<file path="src/rtl/key_pkg.sv">
`default_nettype none
// ============================================================================
//  Module      : key_pkg
//  Description : Shared definitions for the key conditioner: key FSM state
//                type and the millisecond-to-clock-cycle helper.
//  Revision    : 1.0  initial release
// ============================================================================
package key_pkg;

    typedef enum logic [1:0] {
        ST_IDLE        = 2'd0,   // key released and stable
        ST_ARM_PRESS   = 2'd1,   // key seen low, qualifying the press
        ST_PRESSED     = 2'd2,   // press accepted, key held
        ST_ARM_RELEASE = 2'd3    // key seen high, qualifying the release
    } key_state_t;

    // Cycles of clk_hz in ms milliseconds (integer kHz assumed).
    function automatic int ms_to_cycles(input int clk_hz, input int ms);
        return (clk_hz / 1000) * ms;
    endfunction

endpackage
`default_nettype wire

</file>
<file path="src/rtl/debounce_level.sv">
`default_nettype none
// ============================================================================
//  Module      : debounce_level
//  Description : Two-flop synchronizer followed by a stable-count filter for
//                a level input. A level differing from the accepted one is
//                taken over after DB_CYC consecutive samples; any reversion
//                restarts the count. o_changed strobes together with each new
//                o_level except the very first acceptance after reset.
//  Ports       : clk, rst (async, active high)
//                i_raw     - asynchronous raw level
//                o_level   - debounced level (reset 0)
//                o_changed - one-cycle strobe on level change
//  Revision    : 1.0  initial release
// ============================================================================
module debounce_level #(
    parameter int DB_CYC = 4
) (
    input  logic clk,
    input  logic rst,
    input  logic i_raw,
    output logic o_level,
    output logic o_changed
);

    localparam int c_CNT_W = (DB_CYC > 1) ? $clog2(DB_CYC) : 1;
    localparam logic [c_CNT_W-1:0] c_CNT_LAST = c_CNT_W'(DB_CYC - 1);

    logic               r_meta;
    logic               r_sync;
    logic [c_CNT_W-1:0] r_cnt;
    logic               r_level;
    logic               r_changed;
    logic               r_primed;   // set once the first level has been loaded

    always_ff @(posedge clk or posedge rst) begin
        if (rst) begin
            r_meta    <= 1'b0;
            r_sync    <= 1'b0;
            r_cnt     <= '0;
            r_level   <= 1'b0;
            r_changed <= 1'b0;
            r_primed  <= 1'b0;
        end else begin
            r_meta    <= i_raw;
            r_sync    <= r_meta;
            r_changed <= 1'b0;
            if (r_sync != r_level) begin
                if (r_cnt == c_CNT_LAST) begin
                    r_level   <= r_sync;
                    r_cnt     <= '0;
                    r_primed  <= 1'b1;
                    // The first acceptance only initialises the level.
                    r_changed <= r_primed;
                end else begin
                    r_cnt <= r_cnt + 1'b1;
                end
            end else begin
                r_cnt <= '0;
            end
        end
    end

    assign o_level   = r_level;
    assign o_changed = r_changed;

endmodule
`default_nettype wire

</file>
<file path="src/rtl/key_conditioner.sv">
`default_nettype none
// ============================================================================
//  Module      : key_conditioner
//  Description : Conditions the start/stop key (active low) and the mode
//                switch. The key goes through a synchronizer and a four-state
//                debounce FSM that emits one strobe per accepted press. The
//                switch is debounced by a debounce_level instance.
//                Optional macro KEY_LONG_PRESS_EN adds a hold counter that
//                emits ClearPulse once per long press; without it ClearPulse
//                is tied low.
//  Ports       : CLK_50MHz        - sole clock
//                rst              - asynchronous active-high reset
//                StartStopKey     - raw key level, 0 = pressed
//                ModeSw           - raw mode switch level
//                StartStopPulse   - one-cycle strobe per accepted press
//                ClearPulse       - one-cycle strobe per long press
//                ModeSelClean     - debounced switch level
//                ModeChangedPulse - one-cycle strobe on ModeSelClean change
//  Revision    : 1.0  initial release
// ============================================================================
module key_conditioner
    import key_pkg::*;
#(
    parameter int CLK_HZ        = 50000000,
    parameter int DEBOUNCE_MS   = 20,
    parameter int LONG_PRESS_MS = 2000
) (
    input  logic CLK_50MHz,
    input  logic rst,
    input  logic StartStopKey,
    input  logic ModeSw,
    output logic StartStopPulse,
    output logic ClearPulse,
    output logic ModeSelClean,
    output logic ModeChangedPulse
);

    localparam int c_DB_CYC = ms_to_cycles(CLK_HZ, DEBOUNCE_MS);
    localparam int c_DB_W   = (c_DB_CYC > 1) ? $clog2(c_DB_CYC) : 1;
    localparam logic [c_DB_W-1:0] c_DB_LAST = c_DB_W'(c_DB_CYC - 1);

    // ------------------------------------------------------------------
    // Key synchronizer, resets to the released level
    // ------------------------------------------------------------------
    logic r_key_meta;
    logic r_key_sync;

    always_ff @(posedge CLK_50MHz or posedge rst) begin
        if (rst) begin
            r_key_meta <= 1'b1;
            r_key_sync <= 1'b1;
        end else begin
            r_key_meta <= StartStopKey;
            r_key_sync <= r_key_meta;
        end
    end

    // ------------------------------------------------------------------
    // Key FSM. The strobe is issued only on ARM_PRESS -> PRESSED, so a
    // release bounce returning to PRESSED stays silent.
    // ------------------------------------------------------------------
    key_state_t        r_state;
    logic [c_DB_W-1:0] r_db_cnt;
    logic              r_start_pulse;

    always_ff @(posedge CLK_50MHz or posedge rst) begin
        if (rst) begin
            r_state       <= ST_IDLE;
            r_db_cnt      <= '0;
            r_start_pulse <= 1'b0;
        end else begin
            r_start_pulse <= 1'b0;
            case (r_state)
                ST_IDLE: begin
                    if (!r_key_sync) begin
                        r_state  <= ST_ARM_PRESS;
                        r_db_cnt <= '0;
                    end
                end
                ST_ARM_PRESS: begin
                    if (r_key_sync) begin
                        r_state <= ST_IDLE;
                    end else if (r_db_cnt == c_DB_LAST) begin
                        r_state       <= ST_PRESSED;
                        r_start_pulse <= 1'b1;
                    end else begin
                        r_db_cnt <= r_db_cnt + 1'b1;
                    end
                end
                ST_PRESSED: begin
                    if (r_key_sync) begin
                        r_state  <= ST_ARM_RELEASE;
                        r_db_cnt <= '0;
                    end
                end
                ST_ARM_RELEASE: begin
                    if (!r_key_sync) begin
                        r_state <= ST_PRESSED;
                    end else if (r_db_cnt == c_DB_LAST) begin
                        r_state <= ST_IDLE;
                    end else begin
                        r_db_cnt <= r_db_cnt + 1'b1;
                    end
                end
                default: begin
                    r_state <= ST_IDLE;
                end
            endcase
        end
    end

    assign StartStopPulse = r_start_pulse;

    // ------------------------------------------------------------------
    // Long-press detection
    // ------------------------------------------------------------------
`ifdef KEY_LONG_PRESS_EN
    localparam int c_LP_CYC = ms_to_cycles(CLK_HZ, LONG_PRESS_MS);
    localparam int c_LP_W   = $clog2(c_LP_CYC + 1);
    localparam logic [c_LP_W-1:0] c_LP_FULL = c_LP_W'(c_LP_CYC);
    localparam logic [c_LP_W-1:0] c_LP_LAST = c_LP_W'(c_LP_CYC - 1);

    logic [c_LP_W-1:0] r_hold_cnt;
    logic              r_clear_pulse;

    // Counts while the press is accepted (bounces in ARM_RELEASE keep the
    // count) and saturates, so the strobe fires only once per press.
    always_ff @(posedge CLK_50MHz or posedge rst) begin
        if (rst) begin
            r_hold_cnt    <= '0;
            r_clear_pulse <= 1'b0;
        end else begin
            r_clear_pulse <= 1'b0;
            if (r_state == ST_PRESSED || r_state == ST_ARM_RELEASE) begin
                if (r_hold_cnt != c_LP_FULL) begin
                    r_hold_cnt <= r_hold_cnt + 1'b1;
                    if (r_hold_cnt == c_LP_LAST) begin
                        r_clear_pulse <= 1'b1;
                    end
                end
            end else begin
                r_hold_cnt <= '0;
            end
        end
    end

    assign ClearPulse = r_clear_pulse;
`else
    assign ClearPulse = 1'b0;
`endif

    // ------------------------------------------------------------------
    // Mode switch path
    // ------------------------------------------------------------------
    debounce_level #(
        .DB_CYC (c_DB_CYC)
    ) u_mode_db (
        .clk       (CLK_50MHz),
        .rst       (rst),
        .i_raw     (ModeSw),
        .o_level   (ModeSelClean),
        .o_changed (ModeChangedPulse)
    );

endmodule
`default_nettype wire

</file>
<file path="config.mk">
export PLATFORM = asap7
export DESIGN_NAME = key_conditioner
export DESIGN_NICKNAME = d
export VERILOG_FILES = /design/src/rtl/key_pkg.sv /design/src/rtl/debounce_level.sv /design/src/rtl/key_conditioner.sv
export SDC_FILE = /design/constraint.sdc
export NUM_CORES = 1
export LEC_CHECK = 0
export ABC_AREA = 0
export BUFFER_PORTS_ARGS = -buffer_cell BUFx2_ASAP7_75t_R
export CAP_MARGIN = 20
export CORE_ASPECT_RATIO = 1.75
export CORE_MARGIN = 1.5
export CORE_UTILIZATION = 30
export CORNER = TC
export CTS_BUF_LIST = BUFx16f_ASAP7_75t_R
export DETAILED_ROUTE_END_ITERATION = 12
export PLACE_DENSITY = 0.43
export REMOVE_ABC_BUFFERS = 1
export SYNTH_ARGS = -nofsm -noshare
export SYNTH_HDL_FRONTEND = slang
export SYNTH_HIERARCHICAL = 1
export SYNTH_MINIMUM_KEEP_SIZE = 0
export SYNTH_SLANG_ARGS = --single-unit
</file>
<file path="constraint.sdc">
# times in ps, capacitances in fF
create_clock -name CLK_50MHz -period 380 [get_ports CLK_50MHz]
set_input_delay 38 -clock CLK_50MHz [delete_from_list [all_inputs] [get_ports CLK_50MHz]]
set_output_delay 38 -clock CLK_50MHz [all_outputs]
set_load 1 [all_outputs]
</file>
==> metrics.md, run 1 <==
| Metric | Value |
|---|---|
| Slew Limit Fails | 0 |
| Crit-path max FO | 12 |
| Worst-path clk slew | 13 ps |
| FP Rows | 54 |
| Setup CP Type | flop to flop |
| Diode count | 0 |
| Wl on M2 | 226 um |
| Asr flop ratio synth | 100% |
| Max clock buf depth | 2 |
| Initial Util | 30.6% |
| CTS tree | built |
| Synth area leaders | DFFASRHQNx1 (50%), OR3x1 (5.3%), AND3x1 (4.9%), NAND2x1 (4.2%), OAI21x1 (3.7%) |
| Yosys warnings | 33 |
| Most frequent cells after synthesis | DFFASRHQNx1 (50), INVx1 (25), OR3x1 (23), AND3x1 (21), NAND2x1 (18) |
| DRC viols | 0 |
| Count leader, synth | DFFASRHQNx1 |
| Die Area | 205 um2 |
| Share of post-route cells with drive strength above 1 | 17.7% |
| Final wirelength | 689 um |
| Critical Path Start | r_db_cnt[2] |
| Fillers | 626 |
| Gr ovfl total | 0 |
| Top cell type's share of synthesized area | 50.1% |
| Post-Syn Area per Cell | 0.155 um2 |
| Vias | 2,365 |
| Post-placement cell count | 403 |
| CP required | 405 ps |
| CP max stage cell | OR5x1 |
| Post-CTS Setup Inserts | 0 |
| Global-route wire length before repair | 1150 um |
| WL/cell | 1.67 um |
| Initial DRC Count | 48 |
| Slowest stage delay, CP | 86 ps |
| Die Y-Extent | 17.9 um |
| Leakage | 0.0286 uW |
| Vias in the first global route | 2,326 |
| DR WL M3 | 424 um |
| Register area share after synthesis | 50.1% |
| CP arrival | 361 ps |
| Max-cap viol count | 0 |
| Startpoint types | flop |
| Type of the worst min-delay path | primary input to flop |
| Slew Limit Headroom | 34.0% |
| Routability cong. | 0.506 |
| # clock sinks | 50 |
| Min cycle time layout | 336 ps |
| Nets | 308 |
| Status | finished clean |
| GRT Resource Usage Total | 4.34% |
| Synth Flop Type | DFFASRHQNx1 |
| Critical R2R Launch | r_db_cnt[2] |
| Setup TNS | 0 ps |
| Worst VDD drop | 2.22 mV |
| Pin count of the biggest net entering global routing | 26 |
| Dpl hpwl | 511 um |
| Pwr Density | 6070 nW/um2 |
| Synthesized area | 37.9 um2 |
| Setup violations, final | 0 |
| Core box area | 124 um2 |
| Final core utilization | 36.6% |
| Layout Skew | 2.76 ps |
| Hold wc startpoint | StartStopKey |
| Antenna-violating nets left | 0 |
| RSZ-0062 raised after global routing | no |
| Unique cell type count in the Yosys netlist | 33 |
| Width of the chip | 11.5 um |
| I/O Pins | 8 |
| # port buffers | 6 |
| H-tree Lvls | 2 |
| M4 routed WL | 20 um |
| Skew-Pair Late Insertion Delay | 42 ps |
| Cell taking the most area after synthesis | DFFASRHQNx1 |
| #FFs+latches synth | 50 |
| Achievable frequency | 2970 MHz |
| Hold Vio Cnt, Final | 0 |
| Num CTS Buffers | 5 |
| Critical path cell sequence | OR4x1, OR3x1, OR5x1, NAND2x2, AND3x2 |
| First drt pass iteration count | 2 |
| CP Capture Type | flop |
| Final cell count without fillers | 413 |
| Syn Inst Count | 244 |
| Vias per cell | 5.73 |
| Worst Tran Pin Value | 211 ps |
| Period utilization | 88.5% |
| CTS root buf | BUFx16f |
| Area Growth Syn to Fin | 19.4% |
## cell type report
cell class | count | area, um2 | share of cell area, %
tie | 51 | 2.23 | 4.93
clock inverter | 3 | 0.248 | 0.548
tap | 108 | 3.15 | 6.96
clock buffer | 5 | 1.60 | 3.55
multi-input combinational | 160 | 17.1 | 37.8
inverter | 25 | 1.09 | 2.42
timing repair buffer | 11 | 0.846 | 1.87
sequential | 50 | 19.0 | 41.9
## worst max-delay path, delay by kind of cell, from the launching register on
family | cells | cell delay, ps
flip-flops | 1 | 73
AND/OR/NAND/NOR | 5 | 245
## timing repair
| item | CTS | global route |
|---|---|---|
| endpoints found under the hold margin | 2 | 0 |
| gates resized for setup | 0 | 0 |
| hold buffers | 2 | 0 |
| setup endpoints to repair | 0 | 0 |
## layer usage
layer  track usage [%]  vias up  part of all wire [%]
M7                   0        -                     0
M6                   0        0                     0
M5                1.53        0                   2.5
M4               0.939       10                   2.9
M3                10.6       57                    62
M2                7.67     1386                    33
M1                   -      912                     -
## through the flow
step / setup WS, ps / area, um2 / hold slack (ps) / power, uW
after floorplan: 54.0 / 39.4 / 27.6 / 114
after global placement: 44.7 / 43.2 / 43.5 / 118
after detailed placement: 44.0 / 43.2 / 43.5 / 118
after CTS: 43.6 / 45.2 / 13.0 / 278
after global routing: 32.2 / 45.2 / 13.2 / 285
final: 43.5 / 45.2 / 14.4 / 274
## layout by cell type, fill, tap and decap left out, types with 4 or more instances in the layout
master       count
AOI21x1          6
AND4x1           5
NOR3x1           4
BUFx2            8
DFFASRHQNx1     50
OR3x1           23
AND2x2           5
OR5x1            5
NAND2x1         18
XOR2x2           4
OA31x2           4
OAI21x1         12
AO21x1           7
TIEHIx1         50
NOR2x1           9
OR2x2            7
INVx1           25
AND3x1          21
BUFx16f          5
OR4x1           10
## flip-flops by register name, summed over array words and instances (netlist names)
register,count
r_key_meta,1
u_mode_db/r_sync,1
StartStopPulse,1
u_mode_db/r_meta,1
r_db_cnt,20
u_mode_db/r_primed,1
r_state,2
u_mode_db/o_level,1
u_mode_db/o_changed,1
u_mode_db/r_cnt,20
r_key_sync,1
## worst paths after layout
| path | depth (start not counted) | slack, ps | endpoint |
|---|---|---|---|
| max | 5 | 44 | r_db_cnt[3] |
| min | 2 | 14 | r_key_meta |
| max reg2reg | 5 | 44 | r_db_cnt[3] |
| min reg2reg | 1 | 46 | r_key_sync |
| max in group asynchronous | 3 | 254 | r_db_cnt[16] |
| min in group asynchronous | 2 | 35 | r_db_cnt[10] |
## logic make-up (layout without fill, tap and decap cells)
kind of cell	count (synthesis)	after routing	synth area share, %
compound gates	36	36	12.3
simple gates	116	116	29.5
xor+xnor	8	8	3.43
flops	50	50	50.1
buf+inv	31	44	4.43
other cells	3	51	0.347
## power breakdown
part / leakage (uW) / switching (uW) / internal, uW
Sequential: 0.00730 / 3.37 / 94.6
Combinational: 0.0185 / 12.6 / 5.59
Clock: 0.00284 / 63.5 / 94.8
Total: 0.0286 / 79.4 / 195
Note: power is estimated with default switching activity, not from simulation.
==> run 2: changes to the inputs <==
Settings changed: CORE_UTILIZATION 30 to 62, CTS_BUF_LIST BUFx16f_ASAP7_75t_R to default, PLACE_DENSITY 0.43 to 0.78.
==> run 2 against run 1 <==
  * Critical path depth stayed put
  * Sequential share of layout area grew 1.8 points
  * Worst hold slack got worse by 7.0 ps
  * Count of clock-buffer cells in the layout is 3 higher
  * Clock skew rose by 4.0 ps
  * Utilization increased by 37 points
  * Total power is 28% lower
  * Die area is 42% lower
  * Cell count fell by 7.7%
  * Worst setup slack lost 12 ps
==> metrics.md, run 2 (synthesis results as in run 1) <==
| Metric | Value |
|---|---|
| Status | finished clean (unchanged) |
| H-tree Lvls | 2 (unchanged) |
| Hold Vio Cnt, Final | 0 (unchanged) |
| Diode count | 0 (unchanged) |
| Critical path cell sequence | OR4x1, OR3x1, OR5x1, NAND2x1, AND3x2 (was OR4x1, OR3x1, OR5x1, NAND2x2, AND3x2) |
| CP arrival | 390 ps (was 361 ps) |
| Num CTS Buffers | 5 (unchanged) |
| M4 routed WL | 43 um (was 20 um) |
| Width of the chip | 8.91 um (was 11.5 um) |
| Wl on M2 | 170 um (was 226 um) |
| Area after DPL | 42.2 um2 (was 43.2 um2) |
| Vias | 2,435 (was 2,365) |
| CTS tree | built (unchanged) |
| Setup CP Type | flop to flop (unchanged) |
| Crit-path leading delay family | simple AND/OR/NAND/NOR gates (unchanged) |
| Crit-path max FO | 13 (was 12) |
| DR WL M3 | 389 um (was 424 um) |
| CP Capture Type | flop (unchanged) |
| CTS root buf | BUFx2 (was BUFx16f) |
| Commonest cells after routing, fill and taps aside | DFFASRHQNx1 (50), TIEHIx1 (50), INVx1 (25) (unchanged) |
| Final wirelength | 618 um (was 689 um) |
| Worst Tran Pin Value | 212 ps (was 211 ps) |
| Global-route wire length before repair | 1070 um (was 1150 um) |
| Core box area | 58.8 um2 (was 124 um2) |
| Worst VDD drop | 5.21 mV (was 2.22 mV) |
| GRT Resource Usage Total | 6.95% (was 4.34%) |
| # resized after CTS | 0 (unchanged) |
| CP required | 422 ps (was 405 ps) |
| WL/cell | 1.62 um (was 1.67 um) |
| Period utilization | 91.6% (was 88.5%) |
| Startpoint types | flop (unchanged) |
| Fin area | 43.3 um2 (was 45.2 um2) |
| Dpl ws | 37.7 ps (was 44.0 ps) |
| Buf+Inv Stages, Crit Path | 0 (unchanged) |
| Area Growth Syn to Fin | 14.5% (was 19.4%) |
| Critical R2R Launch | r_db_cnt[2] (unchanged) |
| # clock sinks | 50 (unchanged) |
| Initial Util | 64.4% (was 30.6%) |
| Slowest stage delay, CP | 89 ps (was 86 ps) |
| Max clock buf depth | 2 (unchanged) |
| Vias in the first global route | 2,388 (was 2,326) |
| Setup violations, final | 0 (unchanged) |
| Type of the worst min-delay path | primary input to async pin (was primary input to flop) |
| Skew-Pair Late Insertion Delay | 58 ps (was 42 ps) |
| Antenna-violating nets left | 0 (unchanged) |
| Pin count of the biggest net entering global routing | 26 (unchanged) |
| Regs by FF count | r_db_cnt (20), u_mode_db/r_cnt (20), r_state (2) (unchanged) |
| Share of post-route cells with drive strength above 1 | 18.2% (was 17.7%) |
| Reg2Reg Setup Slack | 32 ps (was 44 ps) |
| Nets | 310 (was 308) |
| Slew Limit Headroom | 33.8% (was 34.0%) |
| RSZ-0062 raised after global routing | no (unchanged) |
| Min cycle time layout | 348 ps (was 336 ps) |
| PnR worst setup slack | 31.8 ps (was 43.5 ps) |
| Max-cap viol count | 0 (unchanged) |
| Setup TNS | 0 ps (unchanged) |
| Routability cong. | 0.550 (was 0.506) |
| Layout Skew | 6.80 ps (was 2.76 ps) |
| Gr ovfl total | 0 (unchanged) |
| FP Rows | 37 (was 54) |
| Vias per cell | 6.39 (was 5.73) |
| Die Y-Extent | 13.3 um (was 17.9 um) |
| Pwr Density | 4570 nW/um2 (was 6070 nW/um2) |
| Leakage | 0.0269 uW (was 0.0286 uW) |
| Die Area | 119 um2 (was 205 um2) |
| Slew Limit Fails | 0 (unchanged) |
| Initial DRC Count | 56 (was 48) |
| First drt pass iteration count | 2 (unchanged) |
| Dpl hpwl | 480 um (was 511 um) |
| # port buffers | 6 (unchanged) |
| R2R Path End | r_db_cnt[5] (was r_db_cnt[3]) |
| Critical Path Start | r_db_cnt[2] (unchanged) |
| DRC viols | 0 (unchanged) |
| Achievable frequency | 2870 MHz (was 2970 MHz) |
| Worst-path clk slew | 44 ps (was 13 ps) |
| I/O Pins | 8 (unchanged) |
| CP max stage cell | OR5x1 (unchanged) |
| Reg2reg path depth | 5 (unchanged) |
run 2: cell types whose count changed in the layout (fill, tap and decap cells not counted):
cell	before	now
BUFx16f	5	0
BUFx10	0	1
BUFx8	0	1
BUFx2	8	16
INVx3	1	0
INVx6	1	0
INVx2	1	0
run 2: how the worst max path moves through the flow:
stage	cells after the start	endpoint	slack, ps
finish	5	r_db_cnt[5]	32
global route	5	r_db_cnt[5]	23
CTS	5	r_db_cnt[5]	31
detailed placement	5	r_db_cnt[3]	38
global placement	5	r_db_cnt[3]	45
floorplan	5	r_db_cnt[3]	54
run 2: worst reg2reg max path, stage by stage (launching register included):
cell         delay [ps]
DFFASRHQNx1          84
OR4x1                61
OR3x1                35
OR5x1                89
NAND2x1              33
AND3x2               31
run 2: routing by layer:
layer,share of wire [%],vias to the layer above,global-route usage (%)
M1,-,914,-
M2,28,1395,11.8
M3,63,111,17.5
M4,7.0,15,1.68
M5,2.3,0,2.08
M6,0,0,0
M7,0,-,0
run 2: power breakdown:
part | switching (uW) | leakage, uW | internal, uW
sequential | 3.47 | 0.00730 | 92.9
combinational | 12.6 | 0.0186 | 5.85
clock | 47.4 | 0.000955 | 35.8
run 2: final cells by class:
type                       instances  area [um2]
clock buffer                       8       0.816
fill                             319        15.5
inverter                          25        1.09
multi-input combinational        160        17.1
sequential                        50        19.0
tap                               74        2.16
tie                               51        2.23
timing repair buffer              13       0.991
run 2: what timing repair did:
| item | CTS | global route |
|---|---|---|
| setup buffers | 0 | 0 |
| hold buffers | 4 | 0 |
| endpoints found under the hold margin | 2 | 0 |
run 2: through the flow:
step	util, %	power [uW]	std cells	hold slack [ps]
6_report	73.7	198	381	7.37
2_1_floorplan	-	114	286	27.6
4_1_cts	73.7	199	381	6.11
3_5_place_dp	71.8	118	369	43.5
3_3_place_gp	71.8	117	369	43.4
5_1_grt	73.7	206	381	1.54
==> run 3: changes to the inputs <==
Settings changed: CORE_UTILIZATION 62 to 56, PLACE_DENSITY 0.78 to 0.74.
Clock period 380 ps to 300 ps, I/O delays scaled along.
==> run 3 against run 2 <==
  * Wire length grew 4.0%
  * Count of clock-buffer cells in the layout is 1 lower
  * Combinational power rose by 66%
  * Critical path type unchanged
  * Largest power group unchanged
==> metrics.md, run 3 (synthesis results as in run 1) <==
| Metric | Value |
|---|---|
| Initial Util | 58.4% (was 64.4%) |
| Regs by FF count | r_db_cnt (20), u_mode_db/r_cnt (20), r_state (2) (unchanged) |
| Diode count | 0 (unchanged) |
| Worst VDD drop | 2.33 mV (was 5.21 mV) |
| Type of the worst min-delay path | primary input to async pin (unchanged) |
| Vias per cell | 6.13 (was 6.39) |
| Leakage | 0.0317 uW (was 0.0269 uW) |
| GRT Resource Usage Total | 6.43% (was 6.95%) |
| WL/cell | 1.56 um (was 1.62 um) |
| Die Y-Extent | 13.9 um (was 13.3 um) |
| Die Area | 128 um2 (was 119 um2) |
| CP Capture Type | flop (unchanged) |
| Initial DRC Count | 41 (was 56) |
| Crit-path max FO | 6 (was 13) |
| H-tree Lvls | 2 (unchanged) |
| Antenna-violating nets left | 0 (unchanged) |
| Achievable frequency | 3360 MHz (was 2870 MHz) |
| Period utilization | 99.2% (was 91.6%) |
| CTS root buf | BUFx2 (unchanged) |
| Routability cong. | 0.534 (was 0.550) |
| Wl on M2 | 190 um (was 170 um) |
| Skew-Pair Late Insertion Delay | 61 ps (was 58 ps) |
| Pwr Density | 5630 nW/um2 (was 4570 nW/um2) |
| Final wirelength | 643 um (was 618 um) |
| Hold Vio Cnt, Final | 0 (unchanged) |
| Setup violations, final | 0 (unchanged) |
| Num CTS Buffers | 5 (unchanged) |
| Width of the chip | 9.22 um (was 8.91 um) |
| CP required | 343 ps (was 422 ps) |
| Dpl hpwl | 488 um (was 480 um) |
| Fillers | 373 (was 319) |
| CP arrival | 341 ps (was 390 ps) |
| DRC viols | 0 (unchanged) |
| First drt pass iteration count | 3 (was 2) |
| Core box area | 64.8 um2 (was 58.8 um2) |
| Startpoint types | flop (unchanged) |
| Max clock buf depth | 2 (unchanged) |
| # port buffers | 6 (unchanged) |
| Min cycle time layout | 298 ps (was 348 ps) |
| FP Rows | 39 (was 37) |
| Worst Tran Pin Value | 209 ps (was 212 ps) |
| Vias in the first global route | 2,517 (was 2,388) |
| Pin count of the biggest net entering global routing | 26 (unchanged) |
| Slew Limit Headroom | 34.6% (was 33.8%) |
| Slew Limit Fails | 0 (unchanged) |
| PnR worst setup slack | 2.25 ps (was 31.8 ps) |
| Max-cap viol count | 0 (unchanged) |
| Dpl ws | 9.63 ps (was 37.7 ps) |
| Total power | 259 uW (was 198 uW) |
| Nets | 337 (was 310) |
| M4 routed WL | 23 um (was 43 um) |
| CTS tree | built (unchanged) |
| Worst-path clk slew | 49 ps (was 44 ps) |
| Commonest cells after routing, fill and taps aside | DFFASRHQNx1 (50), TIEHIx1 (50), BUFx3 (26) (was DFFASRHQNx1 (50), TIEHIx1 (50), INVx1 (25)) |
| # clock sinks | 50 (unchanged) |
| Vias | 2,524 (was 2,435) |
| Setup CP Type | flop to flop (unchanged) |
| I/O Pins | 8 (unchanged) |
| Layout Skew | 8.16 ps (was 6.80 ps) |
| Global-route wire length before repair | 1080 um (was 1070 um) |
| Share of post-route cells with drive strength above 1 | 25.1% (was 18.2%) |
| Area Growth Syn to Fin | 21.3% (was 14.5%) |
| Gr ovfl total | 0 (unchanged) |
| Status | finished clean (unchanged) |
| DR WL M3 | 412 um (was 389 um) |
| DR top layer | M5 (unchanged) |
| Final core utilization | 70.8% (was 73.7%) |
-- run 3: cell types whose count changed in the layout (fill, tap and decap cells not counted), sizes merged --
cell and change:
BUF +26, INV +1
-- run 3: repair_timing --
action,4_1_cts,5_1_grt
endpoints found under the setup margin,1,2
endpoints found under the hold margin,13,0
gates resized for setup,0,1
hold buffers,7,0
setup buffers,1,3
pin swaps,0,2
-- run 3: through the flow --
stage               area [um2]  instances  TNS [ps]  hold slack, ps
floorplan                 39.4        286      -133            19.6
global placement          44.2        393         0            35.4
detailed placement        44.2        393         0            35.5
CTS                       45.6        409         0            7.66
global route              45.9        412    -0.210            6.72
finish                    45.9        412         0            7.40
-- run 3: path summary, 6_finish.rpt --
kind	startpoint	to	slack [ps]	cells past startpoint
max	r_db_cnt[0]	r_db_cnt[12]	2	5
min	rst	r_db_cnt[0]	7	3
max reg2reg	r_db_cnt[0]	r_db_cnt[12]	2	5
min reg2reg	r_key_meta	r_key_sync	36	1
max in group asynchronous	rst	r_db_cnt[19]	204	4
min in group CLK_50MHz	ModeSw	u_mode_db/r_meta	14	4
-- run 3: metal layers --
metal / global-route usage, % / vias up
M7: 0 / -
M6: 0 / 0
M5: 2.34 / 0
M4: 1.38 / 13
M3: 16.8 / 79
M2: 10.1 / 1464
M1: - / 968
-- run 3: area by class of cell --
| cell class | instances | area, um2 | area share (%) |
|---|---|---|---|
| clock buffer | 7 | 0.744 | 1.62 |
| clock inverter | 1 | 0.0875 | 0.191 |
| inverter | 25 | 1.09 | 2.38 |
| multi-input combinational | 160 | 17.2 | 37.4 |
| sequential | 50 | 19.0 | 41.3 |
| tap | 78 | 2.27 | 4.95 |
| tie | 51 | 2.23 | 4.86 |
| timing repair buffer | 40 | 3.37 | 7.34 |
-- run 3: critical path: stages (launching register included) --
cell	delay, ps
DFFASRHQNx1	72
OR4x1	55
OR4x1	57
OR3x1	40
XOR2x2	35
AND2x2	19
-- run 3: power by group --
group	switching [uW]	internal, uW
sequential	2.77	118
clock	63.6	43.8
combinational	18.8	11.9
